[config.mk]
export PLATFORM = ihp-sg13g2
export DESIGN_NAME = byte_lane_arbiter_flat
export DESIGN_NICKNAME = d
export VERILOG_FILES = /design/src/rtl/byte_lane_arbiter_pkg.sv /design/src/rtl/byte_lane_arbiter_if.sv /design/src/rtl/byte_lane_arbiter_rr_pick.sv /design/src/rtl/byte_lane_arbiter.sv /design/src/flat_wrapper.sv
export SDC_FILE = /design/constraint.sdc
export NUM_CORES = 1
export LEC_CHECK = 0
export BUFFER_PORTS_ARGS = -buffer_cell sg13g2_buf_2
export CAP_MARGIN = 20
export CORE_MARGIN = 35
export CORE_UTILIZATION = 40
export CTS_CLUSTER_SIZE = 7
export DETAILED_ROUTE_END_ITERATION = 16
export PLACE_DENSITY = 0.68
export SLEW_MARGIN = 20
export SYNTH_ARGS = -nofsm -noshare
export SYNTH_HDL_FRONTEND = slang
export SYNTH_SLANG_ARGS = --single-unit
[constraint.sdc]
create_clock -name clk_4f -period 1.1 [get_ports clk_4f]
set_input_delay 0.22 -clock clk_4f [delete_from_list [all_inputs] [get_ports clk_4f]]
set_output_delay 0.22 -clock clk_4f [all_outputs]
set_load 0.01 [all_outputs]
[src/rtl/byte_lane_arbiter_pkg.sv]
// Shared types and helpers for the byte-lane arbiter and its round-robin picker.
// Optional build macro for the arbiter: ARB_WORD_STATS_EN (per-lane word counters).
package arb_pkg;

    typedef enum logic [1:0] {
        IDLE = 2'd0,
        XFER = 2'd1,
        PAD  = 2'd2
    } arb_state_e;

    localparam int BYTES_PER_WORD_DEF = 4;

    // Index width for n items; never returns 0 so single-entry vectors stay legal.
    function automatic int idx_w(input int n);
        return (n > 1) ? $clog2(n) : 1;
    endfunction

endpackage

[src/rtl/byte_lane_arbiter_if.sv]
// Lane-side and packer-side signals of the byte-lane arbiter.
// master = arbiter view, slave = requesters/packer view.
interface byte_lane_arbiter_if import arb_pkg::*; #(
    parameter int NUM_REQ = 4,
    parameter int DATA_W  = 8,
    parameter int LANE_W  = idx_w(NUM_REQ)
);
    logic [NUM_REQ-1:0]        req_valid;
    logic [NUM_REQ*DATA_W-1:0] req_data;
    logic [NUM_REQ-1:0]        req_pop;
    logic                      down_ready;
    logic [DATA_W-1:0]         data_out;
    logic                      valid_out;
    logic [LANE_W-1:0]         lane_id;
    logic                      word_last;
    logic                      pad_err;

    modport master (
        input  req_valid, req_data, down_ready,
        output req_pop, data_out, valid_out, lane_id, word_last, pad_err
    );

    modport slave (
        output req_valid, req_data, down_ready,
        input  req_pop, data_out, valid_out, lane_id, word_last, pad_err
    );
endinterface

[src/rtl/byte_lane_arbiter_rr_pick.sv]
// Combinational round-robin selector: first set request after last_grant, wrapping.
// Direction-agnostic, so the 32b->8b unpacker path can reuse it.
module rr_pick import arb_pkg::*; #(
    parameter int N = 4,
    parameter int W = idx_w(N)
) (
    input  logic [N-1:0] req,
    input  logic [W-1:0] last_grant,
    output logic         any,
    output logic [W-1:0] idx
);
    logic         found;
    logic [W-1:0] cand;

    // NOTE: every always_comb output gets a default first so no path leaves it unassigned (no latch).
    always_comb begin
        any   = |req;
        idx   = '0;
        found = 1'b0;
        cand  = '0;
        for (int k = 1; k <= N; k++) begin
            cand = W'((int'(last_grant) + k) % N);
            if (!found && req[cand]) begin
                idx   = cand;
                found = 1'b1;
            end
        end
    end
endmodule

[src/rtl/byte_lane_arbiter.sv]
// Round-robin arbiter feeding one 8b->32b packer; a grant lasts one whole word.
// Optional: define ARB_WORD_STATS_EN to add per-lane 16-bit completed-word counters.
module byte_lane_arbiter import arb_pkg::*; #(
    parameter int NUM_REQ        = 4,
    parameter int DATA_W         = 8,
    parameter int BYTES_PER_WORD = BYTES_PER_WORD_DEF,
    parameter int STALL_MAX      = 15
) (
    input  logic                 clk_4f,
    input  logic                 reset_L,
    byte_lane_arbiter_if.master  bus
`ifdef ARB_WORD_STATS_EN
    ,
    output logic [NUM_REQ*16-1:0] word_count
`endif
);
    localparam int LANE_W  = idx_w(NUM_REQ);
    localparam int CNT_W   = idx_w(BYTES_PER_WORD);
    localparam int STALL_W = $clog2(STALL_MAX + 1);

    localparam logic [CNT_W-1:0]   LAST_BYTE = CNT_W'(BYTES_PER_WORD - 1);
    localparam logic [STALL_W-1:0] STALL_TOP = STALL_W'(STALL_MAX);
    localparam logic [STALL_W-1:0] STALL_PRE = STALL_W'(STALL_MAX - 1);

    arb_state_e         state;
    logic [LANE_W-1:0]  grant;
    logic [LANE_W-1:0]  last_grant;
    logic [CNT_W-1:0]   byte_cnt;
    logic [STALL_W-1:0] stall_cnt;
    logic [DATA_W-1:0]  data_q;
    logic               valid_q;
    logic [LANE_W-1:0]  lane_id_q;
    logic               last_q;
    logic               pad_q;

    logic               pick_any;
    logic [LANE_W-1:0]  pick_idx;
    logic               gnt_valid;
    logic [DATA_W-1:0]  gnt_data;
    logic               pop;
    logic               word_done;

    rr_pick #(.N(NUM_REQ), .W(LANE_W)) u_pick (
        .req        (bus.req_valid),
        .last_grant (last_grant),
        .any        (pick_any),
        .idx        (pick_idx)
    );

    always_comb begin
        gnt_valid = 1'b0;
        gnt_data  = '0;
        for (int i = 0; i < NUM_REQ; i++) begin
            if (grant == LANE_W'(i)) begin
                gnt_valid = bus.req_valid[i];
                gnt_data  = bus.req_data[i*DATA_W +: DATA_W];
            end
        end
    end

    assign pop = (state == XFER) && gnt_valid && bus.down_ready;

    always_comb begin
        bus.req_pop = '0;
        if (pop) bus.req_pop[grant] = 1'b1;
    end

    assign word_done = (byte_cnt == LAST_BYTE) &&
                       (pop || (state == PAD && bus.down_ready));

    // NOTE: all state below uses non-blocking assignments so every register samples pre-edge values.
    always_ff @(posedge clk_4f or negedge reset_L) begin
        if (!reset_L) begin
            state      <= IDLE;
            grant      <= '0;
            last_grant <= LANE_W'(NUM_REQ - 1);
            byte_cnt   <= '0;
            stall_cnt  <= '0;
            data_q     <= '0;
            valid_q    <= 1'b0;
            lane_id_q  <= '0;
            last_q     <= 1'b0;
            pad_q      <= 1'b0;
        end else begin
            case (state)
                IDLE: begin
                    valid_q <= 1'b0;
                    last_q  <= 1'b0;
                    if (pick_any) begin
                        grant     <= pick_idx;
                        lane_id_q <= pick_idx;
                        state     <= XFER;
                    end
                end
                XFER: begin
                    if (pop) begin
                        // A pop always beats a stall expiring in the same cycle.
                        data_q    <= gnt_data;
                        valid_q   <= 1'b1;
                        stall_cnt <= '0;
                        if (word_done) begin
                            last_q     <= 1'b1;
                            byte_cnt   <= '0;
                            last_grant <= grant;
                            state      <= IDLE;
                        end else begin
                            last_q   <= 1'b0;
                            byte_cnt <= byte_cnt + 1'b1;
                        end
                    end else begin
                        valid_q <= 1'b0;
                        last_q  <= 1'b0;
                        // Only a starved lane mid-word counts; backpressure never pads.
                        if (!gnt_valid && bus.down_ready && byte_cnt != '0) begin
                            if (stall_cnt == STALL_PRE) begin
                                stall_cnt <= STALL_TOP;
                                pad_q     <= 1'b1;
                                state     <= PAD;
                            end else if (stall_cnt != STALL_TOP) begin
                                stall_cnt <= stall_cnt + 1'b1;
                            end
                        end
                    end
                end
                PAD: begin
                    if (bus.down_ready) begin
                        data_q  <= '0;
                        valid_q <= 1'b1;
                        if (word_done) begin
                            last_q     <= 1'b1;
                            byte_cnt   <= '0;
                            stall_cnt  <= '0;
                            last_grant <= grant;
                            state      <= IDLE;
                        end else begin
                            last_q   <= 1'b0;
                            byte_cnt <= byte_cnt + 1'b1;
                        end
                    end else begin
                        valid_q <= 1'b0;
                        last_q  <= 1'b0;
                    end
                end
                default: state <= IDLE;
            endcase
        end
    end

    assign bus.data_out  = data_q;
    assign bus.valid_out = valid_q;
    assign bus.lane_id   = lane_id_q;
    assign bus.word_last = last_q;
    assign bus.pad_err   = pad_q;

`ifdef ARB_WORD_STATS_EN
    logic [15:0] wcnt [NUM_REQ];

    // NOTE: the counter array is reset element by element; it is flops, not a RAM, so this is legal and required.
    always_ff @(posedge clk_4f or negedge reset_L) begin
        if (!reset_L) begin
            for (int i = 0; i < NUM_REQ; i++) wcnt[i] <= '0;
        end else if (word_done) begin
            wcnt[grant] <= wcnt[grant] + 16'd1;
        end
    end

    always_comb begin
        word_count = '0;
        for (int i = 0; i < NUM_REQ; i++) word_count[i*16 +: 16] = wcnt[i];
    end
`endif

endmodule

[src/flat_wrapper.sv]
// flat-port wrapper written by rule: the top's interface ports become plain ports
module byte_lane_arbiter_flat import arb_pkg::*;
#(
    parameter int NUM_REQ        = 4,
    parameter int DATA_W         = 8,
    parameter int BYTES_PER_WORD = BYTES_PER_WORD_DEF,
    parameter int STALL_MAX      = 15
)
  (clk_4f, reset_L, bus_req_valid, bus_req_data, bus_down_ready, bus_req_pop, bus_data_out, bus_valid_out, bus_lane_id, bus_word_last, bus_pad_err);
  byte_lane_arbiter_if #(.NUM_REQ(NUM_REQ), .DATA_W(DATA_W)) bus_i ();
  input  logic clk_4f;
  input  logic reset_L;
  input wire logic [$bits(bus_i.req_valid)-1:0] bus_req_valid;
  input wire logic [$bits(bus_i.req_data)-1:0] bus_req_data;
  input wire logic [$bits(bus_i.down_ready)-1:0] bus_down_ready;
  output wire logic [$bits(bus_i.req_pop)-1:0] bus_req_pop;
  output wire logic [$bits(bus_i.data_out)-1:0] bus_data_out;
  output wire logic [$bits(bus_i.valid_out)-1:0] bus_valid_out;
  output wire logic [$bits(bus_i.lane_id)-1:0] bus_lane_id;
  output wire logic [$bits(bus_i.word_last)-1:0] bus_word_last;
  output wire logic [$bits(bus_i.pad_err)-1:0] bus_pad_err;
  assign bus_i.req_valid = bus_req_valid;
  assign bus_i.req_data = bus_req_data;
  assign bus_i.down_ready = bus_down_ready;
  assign bus_req_pop = bus_i.req_pop;
  assign bus_data_out = bus_i.data_out;
  assign bus_valid_out = bus_i.valid_out;
  assign bus_lane_id = bus_i.lane_id;
  assign bus_word_last = bus_i.word_last;
  assign bus_pad_err = bus_i.pad_err;
  byte_lane_arbiter #(.NUM_REQ(NUM_REQ), .DATA_W(DATA_W), .BYTES_PER_WORD(BYTES_PER_WORD), .STALL_MAX(STALL_MAX)) u_core (.clk_4f(clk_4f), .reset_L(reset_L), .bus(bus_i));
endmodule
; ---- Word level (Yosys, flattened, before mapping)
; Index checks and enable logic that the tools add are counted.
[totals]
regBits = 23
out_inout_bits = 17
[classes]
addsub = 6
magnitude_cmp = 6
eq_ne = 15
mux = 58
n_bitwise = 1
n_reduce_logical = 26
[op_table]
columns = operator, n
row1 = two-way mux 8 bit, 6
row2 = two-way mux 2 bit, 16
row3 = two-way mux 4 bit, 7
row4 = two-way mux 1 bit, 17
row5 = one-hot mux 8 bit (2 select lines), 1
row6 = less-than comparator 2 x 3 -> 1 bit (second input constant), 5
row7 = logical AND 1 bit, 10
row8 = binary-select mux 1 bit (select 2 bit), 4
row9 = == test 2 bit (second input constant), 4
row10 = one-hot mux 2 bit (2 select lines), 2
row11 = one-hot mux 4 bit (2 select lines), 1
row12 = AND reduction 4 bit, 2
row13 = adder 2 x 1 -> 2 bit (second input constant), 3
row14 = != test 2 x 1 -> 1 bit (second input constant), 3
row15 = != test 3 x 2 -> 1 bit (second input constant), 2
row16 = one-hot mux 1 bit (3 select lines), 2
row17 = one-hot mux 2 bit (3 select lines), 1
row18 = AND reduction 5 bit, 1
row19 = adder 2 bit (second input constant), 2
row20 = adder 4 x 1 -> 4 bit (second input constant), 1
row21 = == test 2 x 1 -> 1 bit (second input constant), 2
row22 = == test 4 bit (second input constant), 1
row23 = zero test 1 bit, 4
row24 = zero test 2 bit, 2
row25 = 12 further kinds, 13

; ---- Longest topological paths before layout
; Gate-level depths: netlist of the first run.
[depth]
ltp_word = 13
depth_mapped = 6
depth_no_buf = 5

; ---- Cells and area by module
; Synthesis of the first run repeated with hierarchy kept, for this count alone.
[unflattened]
hier_cells = 162
hier_area_um2 = 2763.3
[by_module_without_submodules]
columns = mod, n_inst, cells_each, area_each_um2
row1 = byte_lane_arbiter, 1, 148, 2627.2
row2 = rr_pick, 1, 14, 136.0

; ---- Worst setup path after synthesis of the first run
; Ideal clock, no wire load.
[synth_path]
path_type = reg-to-reg
from = register u_core.grant[0]
to = register u_core.stall_cnt[3]
setup_ns = 0.117
arrival_time_ns = 0.990
required_time_ns = 0.983
setup_slack_ns = -0.007
path_stages_with_launch = 7
path_buffers = 1
period_less_slack_ns = 1.107
path_cell_list = dfrbpq_1 -> buf_8 -> mux4_1 -> nor3_2 -> nand3b_1 -> a21oi_1 -> a21o_1
[synth_via]
elab_chain_len = 11
word_cells_on_any_way = 21
[synth_lines]
columns = item, line_no
row1 = from (decl), byte_lane_arbiter.sv:26  ; logic [LANE_W-1:0] grant;
row2 = from (signal assigned), byte_lane_arbiter.sv:90  ; grant <= pick_idx;
row3 = zero test 2 bit, byte_lane_arbiter.sv:54  ; if (grant == LANE_W'(i)) begin
row4 = two-way mux 1 bit (3 in a row), byte_lane_arbiter.sv:54
row5 = two-way mux 1 bit *, byte_lane_arbiter.sv:54
row6 = logical AND 1 bit (2 in a row), byte_lane_arbiter.sv:61  ; assign pop = (state == XFER) && gnt_valid && bus.down_ready;
row7 = logical OR 1 bit, byte_lane_arbiter.sv:69  ; (pop || (state == PAD && bus.down_ready));
row8 = logical AND 1 bit, byte_lane_arbiter.sv:68  ; assign word_done = (byte_cnt == LAST_BYTE) &&
row9 = != test 2 x 1 -> 1 bit (no line), --
row10 = AND reduction 5 bit (no line), --
row11 = to (signal assigned), byte_lane_arbiter.sv:120  ; stall_cnt <= stall_cnt + 1'b1;
row12 = to (decl), byte_lane_arbiter.sv:29  ; logic [STALL_W-1:0] stall_cnt;
; Mark *: on every way between the ends. The rest lies on a longest branch, timed or not.
; A chain may end at the register's enable or synchronous reset.

; ---- Worst setup path in the final report of the first run
[layout_path]
from = register u_core.grant[0]
to = register u_core.stall_cnt[1]
; The elaborated chain is that of the path after synthesis.

==> impl_metrics.json, run 1 <==
{
  "grt_max_degree": 9,
  "clock_sinks": 23,
  "worstReg2RegStart": "u_core.grant[0]$_DFFE_PN0P_",
  "yosys.cell_types.count": 29,
  "hp-class": "register to register",
  "dp_hpwl_um": 6200,
  "overflow": 0,
  "syn-num-nets": 184,
  "cts_inserted_buffers": 5,
  "drive_gt1_share_pct": 35.5,
  "num_vias": 1413,
  "grtUsagemetal2_pct": 11.8,
  "core_um2": 6020,
  "end_kind": "register",
  "min-delay-start": "u_core.bus.pad_err$_DFFE_PN0P_",
  "use_metal4_pct": 0,
  "cts-root-buf": "buf_4",
  "place.gp.congestion": 0.524,
  "slew-limit-headroom_pct": 89.4,
  "slowest_delay_ns": 0.33,
  "io_buffers": 55,
  "report.final.slew_viol_count": 0,
  "use_metal3_pct": 5.63,
  "violations": "setup timing",
  "worstPathCellList": "mux4_1 > nor3_2 > nand2_1 > o21ai_1 > a21o_1",
  "finalPower_mw": 4.06,
  "drv_fanout": 0,
  "grt_pass1_wl_um": 10100,
  "wl_per_cell_um": 31.5,
  "worstMarginPinSlew_ns": 0.266,
  "finalHoldViolations": 0,
  "finalClockSkew_ns": 0.0102,
  "synth_comb_area_leader": "simple AND/OR/NAND/NOR gates",
  "synth_seq_area_share_pct": 43.8,
  "yosysWarnings": 1,
  "fin_nets": 271,
  "first_global_vias": 1383,
  "postSynthCellCount": 145,
  "startpoint_type": "register",
  "n_antenna_cell": 0,
  "comb_power_share_pct": 45.4,
  "dieArea_um2": 22600,
  "routed_wl_um": 7270,
  "netlist_area_um2": 2570,
  "reg2reg_slack_ns": -0.04,
  "drc_errors": 0,
  "grt_use_total_pct": 4.19,
  "p_seq_share_pct": 45.8,
  "antenna_found_initial": 0,
  "drv_cap": 0,
  "rsz0062_at_grt": "true",
  "route.metal4.wl_um": 188,
  "synth_compound_area_share_pct": 11.0,
  "worstSetupPathType": "register to register",
  "dpl-instance-area_um2": 3170,
  "status": "complete, but fails checks",
  "initialDrtViolationCount": 49,
  "setup_viol_count_final": 4,
  "ir_worst_vdd_mv": 9.28,
  "ff2ff_path_depth": 5,
  "start_util_pct": 42.7,
  "arrival_ns": 1.22,
  "nWellTaps": 0,
  "dr.pass1.iters": 4,
  "num_rows": 20,
  "synth-seq-cells": 23,
  "tns_ns": -0.105,
  "h-tree-depth": 2,
  "cp.required_ns": 1.18,
  "critical_path.max_fanout": 6,
  "path_clk_slew_ns": 0.05,
  "p_switching_mw": 1.21,
  "synth.area.mux_share_pct": 16.2,
  "final_util_pct": 56.4,
  "worstReg2RegEnd": "u_core.stall_cnt[1]$_DFFE_PN0P_",
  "p_per_area_nw_per_um2": 1190,
  "final_area_um2": 3400,
  "clkLatencyLatePin_ns": 0.20,
  "cts_tree": "built",
  "vias_per_cell": 6.12,
  "synthXorXnorAreaFrac_pct": 1.13,
  "metal3_length_um": 2530,
  "die_w_um": 150,
  "finalCritPeriodShare_pct": 104,
  "min_to": "u_core.bus.pad_err$_DFFE_PN0P_",
  "hold_path_depth": 1,
  "top_usage_layer": "Metal2",
  "holdBufCountCts": 0,
  "clkPwrFrac_pct": 8.8,
  "cp-startpoint": "u_core.grant[0]$_DFFE_PN0P_",
  "max_freq_mhz": 875,
  "timing.final.ws_setup_ns": -0.0433,
  "syn_avg_cell_area_um2": 17.7,
  "fin_crit_ns": 1.14,
  "wl_metal2_um": 4550,
  "final.fill_count": 336,
  "power.internal_mw": 2.85,
  "antenna_left": 0,
  "p_leak_nw": 183,
  "synth-simple-area-share_pct": 21.1,
  "slowest_stage": "mux4_1",
  "clockBufferDepth": 2,
  "switching_share_pct": 29.7,
  "ios": 56,
  "die_h_um": 150,
  "area_growth_pct": 32.3,
  "place_ws_ns": -0.0697
}
sequential cells by signal, indices dropped and copies added (netlist names):
signal,count
u_core.last_grant,2
u_core.byte_cnt,2
u_core.state,2
u_core.bus.valid_out,1
u_core.bus.word_last,1
u_core.bus.pad_err,1
u_core.stall_cnt,4
u_core.grant,2
u_core.bus.data_out,8
Yosys cell counts:
cell type / count / area (µm²)
a21o_1: 5 / 63.5
a21oi_1: 6 / 54.4
a21oi_2: 1 / 14.5
a22oi_1: 3 / 32.5
and2_1: 1 / 9.07
and3_1: 1 / 12.7
and4_1: 2 / 29.0
buf_1: 3 / 21.8
buf_2: 2 / 18.1
buf_8: 2 / 47.2
dfrbpq_1: 23 / 1130
inv_1: 16 / 87.1
mux2_1: 4 / 72.6
mux4_1: 9 / 343
nand2_1: 9 / 65.3
nand2_2: 2 / 21.8
nand2b_1: 6 / 54.4
nand3_1: 11 / 99.8
nand3b_1: 4 / 50.8
nand4_1: 3 / 32.7
nor2_1: 5 / 36.3
nor2b_1: 4 / 36.3
nor2b_2: 2 / 25.4
nor3_1: 1 / 9.07
nor3_2: 1 / 16.3
nor4_1: 4 / 43.5
o21ai_1: 13 / 118
xnor2_1: 1 / 14.5
xor2_1: 1 / 14.5
power groups by stage:
| stage | combinational (mW) | sequential, mW | clock [mW] |
|---|---|---|---|
| 3_3_place_gp | 1.63 | 1.85 | 0 |
| 3_5_place_dp | 1.68 | 1.87 | 0 |
| 5_1_grt | 1.99 | 1.89 | 0.392 |
| 6_report | 1.84 | 1.86 | 0.358 |
| 4_1_cts | 1.79 | 1.85 | 0.366 |
| 2_1_floorplan | 1.17 | 1.86 | 0 |
stage by stage:
stage	instances	hold WS, ns
6_report	231	0.297
5_1_grt	231	0.300
4_1_cts	228	0.295
3_5_place_dp	217	0.282
3_3_place_gp	217	0.277
2_1_floorplan	145	0.278
cell type report:
type	count	area, µm²	share of cell area (%)
clock buffers	5	72.6	2.13
inverters	16	88.9	2.61
clock inverters	1	5.44	0.160
flip-flops and latches	23	1130	33.3
repair buffers	87	798	23.5
multi-input cells	99	1300	38.3
worst max-delay path by stage:
stage | to | slack [ns]
2_1_floorplan | u_core.stall_cnt[1]$_DFFE_PN0P_ | 0.005
3_3_place_gp | u_core.last_grant[0]$_DFFE_PN1P_ | -0.02
3_5_place_dp | u_core.last_grant[1]$_DFFE_PN1P_ | -0.07
4_1_cts | bus_req_pop[0] | -0.05
5_1_grt | u_core.stall_cnt[3]$_DFFE_PN0P_ | -0.07
6_report | u_core.stall_cnt[1]$_DFFE_PN0P_ | -0.04
kinds of logic (layout without fill, tap and decap cells):
logic type | after synthesis | in the layout
mux | 13 | 13
compound gates | 28 | 28
flops | 23 | 23
simple gates | 56 | 56
xor+xnor | 2 | 2
buf+inv | 23 | 109
cell usage in the layout (no fill, tap or decap):
master	synthesis	final
inv_2	0	1
xor2_1	1	1
a21o_1	5	5
dfrbpq_1	23	20
a21oi_1	6	6
nand2_2	2	2
inv_1	16	16
a22oi_1	3	3
nor4_2	0	2
buf_4	0	7
dfrbpq_2	0	3
nand2b_1	6	6
nand3_1	11	11
buf_1	3	25
nor2b_2	2	4
nor4_1	4	2
and4_1	2	2
nand2_1	9	9
nor2b_1	4	2
nand4_1	3	3
mux2_1	4	4
a21oi_2	1	1
nor2_2	0	1
buf_8	2	3
o21ai_1	13	13
buf_2	2	57
xnor2_1	1	1
nor3_1	1	1
and3_1	1	1
nor3_2	1	1
nand3b_1	4	4
and2_1	1	1
mux4_1	9	9
nor2_1	5	4
worst max-delay path, delay by kind of cell (launching register included):
kind               cells  cell delay, ns
muxes                  1            0.33
and+or+nand+nor        2            0.26
DFF                    1            0.22
AOI/OAI and AO/OA      2            0.21
repair_timing:
item,CTS,global route
endpoints found under the setup margin,13,20
pin swaps,2,9
gates cloned,0,0
resized for setup,11,6
setup buffers,5,3
metal layers:
metal / part of all wire [%] / vias to the layer above
Metal3: 35 / 39
Metal5: 0 / -
Metal2: 63 / 658
Metal1: - / 716
Metal4: 2.6 / 0
Power figures use the tool's default switching activity.
==> inputs of run 2 (changes only) <==
Settings changed: PLACE_DENSITY 0.68 to 0.65.
==> impl_metrics.json, run 2 (synthesis gave the netlist of run 1 again) <==
{
  "drc_errors": 0,
  "slew-limit-headroom_pct": 90.0,
  "initialDrtViolationCount": 95,
  "fin_crit_ns": 1.11,
  "violations": "setup timing",
  "start_util_pct": 42.7,
  "max_freq_mhz": 898,
  "dp_hpwl_um": 5890,
  "antenna_found_initial": 0,
  "finalCritPeriodShare_pct": 101,
  "grt_max_degree": 9,
  "dieArea_um2": 22600,
  "worstPathCellList": "mux4_1 > nor3_2 > nand3b_1 > a21oi_1 > a21o_1",
  "largest_reg_flops": 8,
  "worstMarginPinSlew_ns": 0.251,
  "critical_path.max_fanout": 6,
  "nWellTaps": 0,
  "overflow": 0,
  "arrival_ns": 1.19,
  "ios": 56,
  "final_area_um2": 3400,
  "slowest_delay_ns": 0.33,
  "dpl-instance-area_um2": 3190,
  "rsz0062_at_grt": "true",
  "cp.required_ns": 1.17,
  "report.final.slew_viol_count": 0,
  "finalClockSkew_ns": 0.00205,
  "first_global_vias": 1331,
  "mostFrequentLayoutCell": "buf_2",
  "die_h_um": 150,
  "clockBufferDepth": 2,
  "die_w_um": 150,
  "area_growth_pct": 32.1,
  "drv_fanout": 0,
  "setup_viol_count_final": 1,
  "holdBufCountCts": 0,
  "finalHoldViolations": 0,
  "routed_wl_um": 6920,
  "cts_tree": "built",
  "finalPower_mw": 4.03,
  "core_um2": 6020,
  "ir_worst_vdd_mv": 11.3,
  "layout_common_cells": "57 x buf_2, 23 x buf_1, 20 x dfrbpq_1, 16 x inv_1, 13 x o21ai_1",
  "num_rows": 20,
  "drv_cap": 0,
  "hp-class": "input port to async pin",
  "wl_per_cell_um": 30.1,
  "grt_pass1_wl_um": 9860,
  "startpoint_type": "register",
  "timing.final.ws_setup_ns": -0.0132,
  "fin_nets": 270,
  "drive_gt1_share_pct": 35.7,
  "antenna_left": 0,
  "clock_sinks": 23,
  "io_buffers": 55,
  "p_per_area_nw_per_um2": 1190,
  "final.fill_count": 336,
  "status": "complete, but fails checks",
  "n_antenna_cell": 0,
  "path_clk_slew_ns": 0.04,
  "slowest_stage": "mux4_1",
  "worstSetupPathType": "register to register",
  "p_leak_nw": 184,
  "register_area_um2": 1130,
  "clkLatencyLatePin_ns": 0.19,
  "cts-root-buf": "buf_4",
  "cts_inserted_buffers": 5,
  "multi_input_area_um2": 1300,
  "num_vias": 1348,
  "place.gp.congestion": 0.541,
  "place_ws_ns": -0.0447,
  "tns_ns": -0.0132,
  "h-tree-depth": 2,
  "dr.pass1.iters": 4,
  "end_kind": "register",
  "grt_use_total_pct": 4.07,
  "vias_per_cell": 5.86
}
[run 2: cell count changes in the layout (fill, tap and decap cells not counted)]
cell,previous run,this run
nor2_2,1,0
buf_4,7,8
nor2_1,4,5
buf_1,25,23
[run 2: critical path, delay by kind of cell (launching register included)]
kind,cells,cell delay [ns]
flip-flops,1,0.22
AO/OA/AOI/OAI,2,0.17
AND/OR/NAND/NOR,2,0.28
multiplexers,1,0.33
[run 2: final timing paths]
| kind | slack [ns] | start | endpoint | cells after the start |
|---|---|---|---|---|
| worst max-delay path | -0.01 | u_core.grant[0]$_DFFE_PN0P_ | u_core.stall_cnt[3]$_DFFE_PN0P_ | 5 |
| max in group asynchronous | 0.58 | reset_L | u_core.state[0]$_DFFE_PN0P_ | 2 |
| worst min register to register | 0.29 | u_core.bus.pad_err$_DFFE_PN0P_ | u_core.bus.pad_err$_DFFE_PN0P_ | 1 |
| min in group clk_4f | 0.29 | u_core.bus.pad_err$_DFFE_PN0P_ | u_core.bus.pad_err$_DFFE_PN0P_ | 1 |
| worst min-delay path | 0.28 | reset_L | u_core.bus.data_out[1]$_DFFE_PN0P_ | 1 |
| worst max register to register | -0.01 | u_core.grant[0]$_DFFE_PN0P_ | u_core.stall_cnt[3]$_DFFE_PN0P_ | 5 |
[run 2: power by group]
group / total [mW] / switching (mW) / internal, mW
sequential: 1.84 / 0.189 / 1.66
combinational: 1.83 / 0.799 / 1.03
clock: 0.351 / 0.180 / 0.170
total: 4.03 / 1.17 / 2.86
[run 2: cell type report]
cell class / count / share of cell area (%)
flip-flops and latches: 23 / 33.3
multi-input cells: 99 / 38.2
clock buffers: 5 / 2.14
clock inverters: 1 / 0.160
repair buffers: 86 / 23.5
inverters: 16 / 2.62
[run 2: metal layers]
metal   vias to the layer above  GRT usage (%)  wire, µm
Metal5                        -              0         0
Metal4                        0              0       129
Metal3                       34           5.52      2530
Metal2                      599           11.4      4260
Metal1                      715              -         -
[run 2: metrics by stage]
stage / hold slack (ns) / std cells / util, %
2_1_floorplan: 0.278 / 145 / -
3_3_place_gp: 0.279 / 218 / 53.0
3_5_place_dp: 0.276 / 218 / 53.0
4_1_cts: 0.281 / 228 / 56.0
5_1_grt: 0.281 / 230 / 56.4
6_report: 0.280 / 230 / 56.4
[run 2: what timing repair did]
action,in CTS,in global routing
pin swaps,1,6
endpoints found under the setup margin,15,22
gates resized for setup,13,3
setup buffers,4,2
==> inputs of run 3 (changes only) <==
Settings changed: SYNTH_HIERARCHICAL set to 1.
==> impl_metrics.json, run 3 <==
{
  "p_leak_nw": 200,
  "startpoint_type": "register",
  "critical_path.max_fanout": 6,
  "ios": 56,
  "cts_tree": "built",
  "worstPathCellList": "buf_2 > nor2b_2 > nand3_1 > a221oi_1 > buf_2 > nand2b_1 > mux2_1",
  "hp-class": "input port to async pin",
  "metal3_length_um": 2940,
  "synth.largest_area_cell": "dfrbpq_1",
  "worstMarginPinSlew_ns": 0.224,
  "finalCritPeriodShare_pct": 105,
  "violations": "setup timing",
  "overflow": 0,
  "first_global_vias": 1565,
  "antenna_found_initial": 0,
  "grt_max_degree": 9,
  "dieArea_um2": 23400,
  "num_rows": 21,
  "h-tree-depth": 2,
  "n_antenna_cell": 0,
  "drc_errors": 0,
  "max_freq_mhz": 868,
  "finalHoldViolations": 0,
  "wl_per_cell_um": 28.4,
  "die_w_um": 153,
  "dr.pass1.iters": 4,
  "vias_per_cell": 5.89,
  "setup_viol_count_final": 5,
  "start_util_pct": 41.9,
  "clockBufferDepth": 2,
  "p_per_area_nw_per_um2": 1090,
  "postSynthCellCount": 162,
  "cts-root-buf": "buf_4",
  "grt_use_total_pct": 4.15,
  "status": "complete, but fails checks",
  "tns_ns": -0.177,
  "synthTopCellsByArea": "dfrbpq_1 41%, mux4_1 12%, nand2_1 5.0%",
  "multi_input_area_um2": 1520,
  "timing.final.ws_setup_ns": -0.0523,
  "yosysWarnings": 5,
  "syn-num-nets": 201,
  "layout_common_cells": "64 x buf_2, 39 x buf_1, 19 x nand2_1, 19 x dfrbpq_1, 13 x inv_1",
  "final.fill_count": 375,
  "nWellTaps": 0,
  "wl_metal2_um": 4320,
  "place.gp.congestion": 0.477,
  "clock_sinks": 23,
  "end_kind": "register",
  "slew-limit-headroom_pct": 91.1,
  "syn_avg_cell_area_um2": 17.1,
  "dp_hpwl_um": 6310,
  "largest_reg_flops": 8,
  "fin_nets": 306,
  "netlist_top_cells_count": "23 x dfrbpq_1, 19 x nand2_1, 15 x a21oi_1, 12 x inv_1, 12 x o21ai_1",
  "drv_fanout": 0,
  "holdBufCountCts": 0,
  "route.metal4.wl_um": 336,
  "synth.most_common_cell": "dfrbpq_1",
  "io_buffers": 55,
  "yosysTopAreaCellShare_pct": 40.8,
  "cp.required_ns": 1.18,
  "yosys.cell_types.count": 32,
  "initialDrtViolationCount": 95,
  "finalPower_mw": 4.12,
  "rsz0062_at_grt": "true",
  "num_vias": 1579,
  "clkLatencyLatePin_ns": 0.20,
  "mostFrequentLayoutCell": "buf_2",
  "slowest_stage": "dfrbpq_2",
  "cts_inserted_buffers": 5,
  "arrival_ns": 1.24,
  "core_um2": 6590,
  "final_cells": 268,
  "area_growth_pct": 36.4,
  "routed_wl_um": 7600,
  "dpl.cell_count": 249,
  "register_area_um2": 1130,
  "synth_seq_area_share_pct": 40.8,
  "slowest_delay_ns": 0.22,
  "holdWs_ns": 0.237,
  "worstSetupPathType": "register to register",
  "crit_top_cell": "buf_2",
  "finalClockSkew_ns": 0.0107,
  "grt_pass1_wl_um": 10900,
  "antenna_left": 0,
  "synthFlopType": "dfrbpq_1",
  "fin_crit_ns": 1.15,
  "path_clk_slew_ns": 0.05,
  "report.final.slew_viol_count": 0,
  "die_h_um": 153,
  "place_ws_ns": -0.0712,
  "synth-seq-cells": 23,
  "drv_cap": 0,
  "ir_worst_vdd_mv": 11.0,
  "drive_gt1_share_pct": 35.1,
  "netlist_area_um2": 2760
}
-- run 3: routing by layer --
layer | share of wire [%] | vias to the layer above | GRT usage [%]
Metal4 | 4.4 | 0 | 0
Metal5 | 0 | - | 0
Metal1 | - | 813 | -
Metal2 | 57 | 717 | 10.8
Metal3 | 39 | 49 | 6.23
-- run 3: critical path: cells and delay by family (launching register included) --
family	cells	cell delay [ns]
buffers and inverters	2	0.25
AND/OR/NAND/NOR	3	0.27
flip-flops	1	0.22
multiplexers	1	0.12
AO/OA/AOI/OAI	1	0.19
-- run 3: kinds of logic (layout without fill, tap and decap cells) --
kind of cell	after synthesis	in the layout	share of synthesized area (%)
AOI/OAI and AO/OA	34	34	12.0
xor gates and xnor gates	2	2	1.05
buffers and inverters	20	126	6.89
DFF	23	23	40.8
muxes	16	16	17.0
and+or+nand+nor	67	67	22.3
-- run 3: cell type report --
type                    count  area share, %
inverters                  12           1.73
clock buffers               7           2.31
flip-flops and latches     23           30.1
clock inverters             1          0.144
multi-input cells         119           40.3
repair buffers            106           25.4
-- run 3: power breakdown --
part           internal, mW  switching (mW)  total, mW
clock network         0.191           0.194      0.385
logic                  1.09           0.868       1.96
registers              1.62           0.151       1.78
total                  2.91            1.21       4.12
-- run 3: timing repair --
item | 4_1_cts | 5_1_grt
pin swaps | 3 | 13
setup endpoints to repair | 16 | 22
gates resized for setup | 8 | 19
setup buffers | 5 | 7
-- run 3: final timing paths --
path / depth (start not counted) / to / slack (ns) / from
min reg2reg: 2 / u_core/bus.data_out[1]$_DFFE_PN0P_ / 0.28 / u_core/bus.data_out[1]$_DFFE_PN0P_
min: 1 / u_core/stall_cnt[3]$_DFFE_PN0P_ / 0.24 / reset_L
min in group clk_4f: 2 / u_core/bus.data_out[1]$_DFFE_PN0P_ / 0.28 / u_core/bus.data_out[1]$_DFFE_PN0P_
max: 7 / u_core/stall_cnt[0]$_DFFE_PN0P_ / -0.05 / u_core/state[0]$_DFFE_PN0P_
max in group asynchronous: 2 / u_core/bus.data_out[0]$_DFFE_PN0P_ / 0.56 / reset_L
max reg2reg: 7 / u_core/stall_cnt[0]$_DFFE_PN0P_ / -0.05 / u_core/state[0]$_DFFE_PN0P_
-- run 3: through the flow --
| step | instance area, µm² | util (%) |
|---|---|---|
| after floorplan | 2780 | - |
| after CTS | 3620 | 54.9 |
| after global routing | 3770 | 57.2 |
| final | 3770 | 57.2 |
| after detailed placement | 3460 | 52.5 |
| after global placement | 3460 | 52.5 |
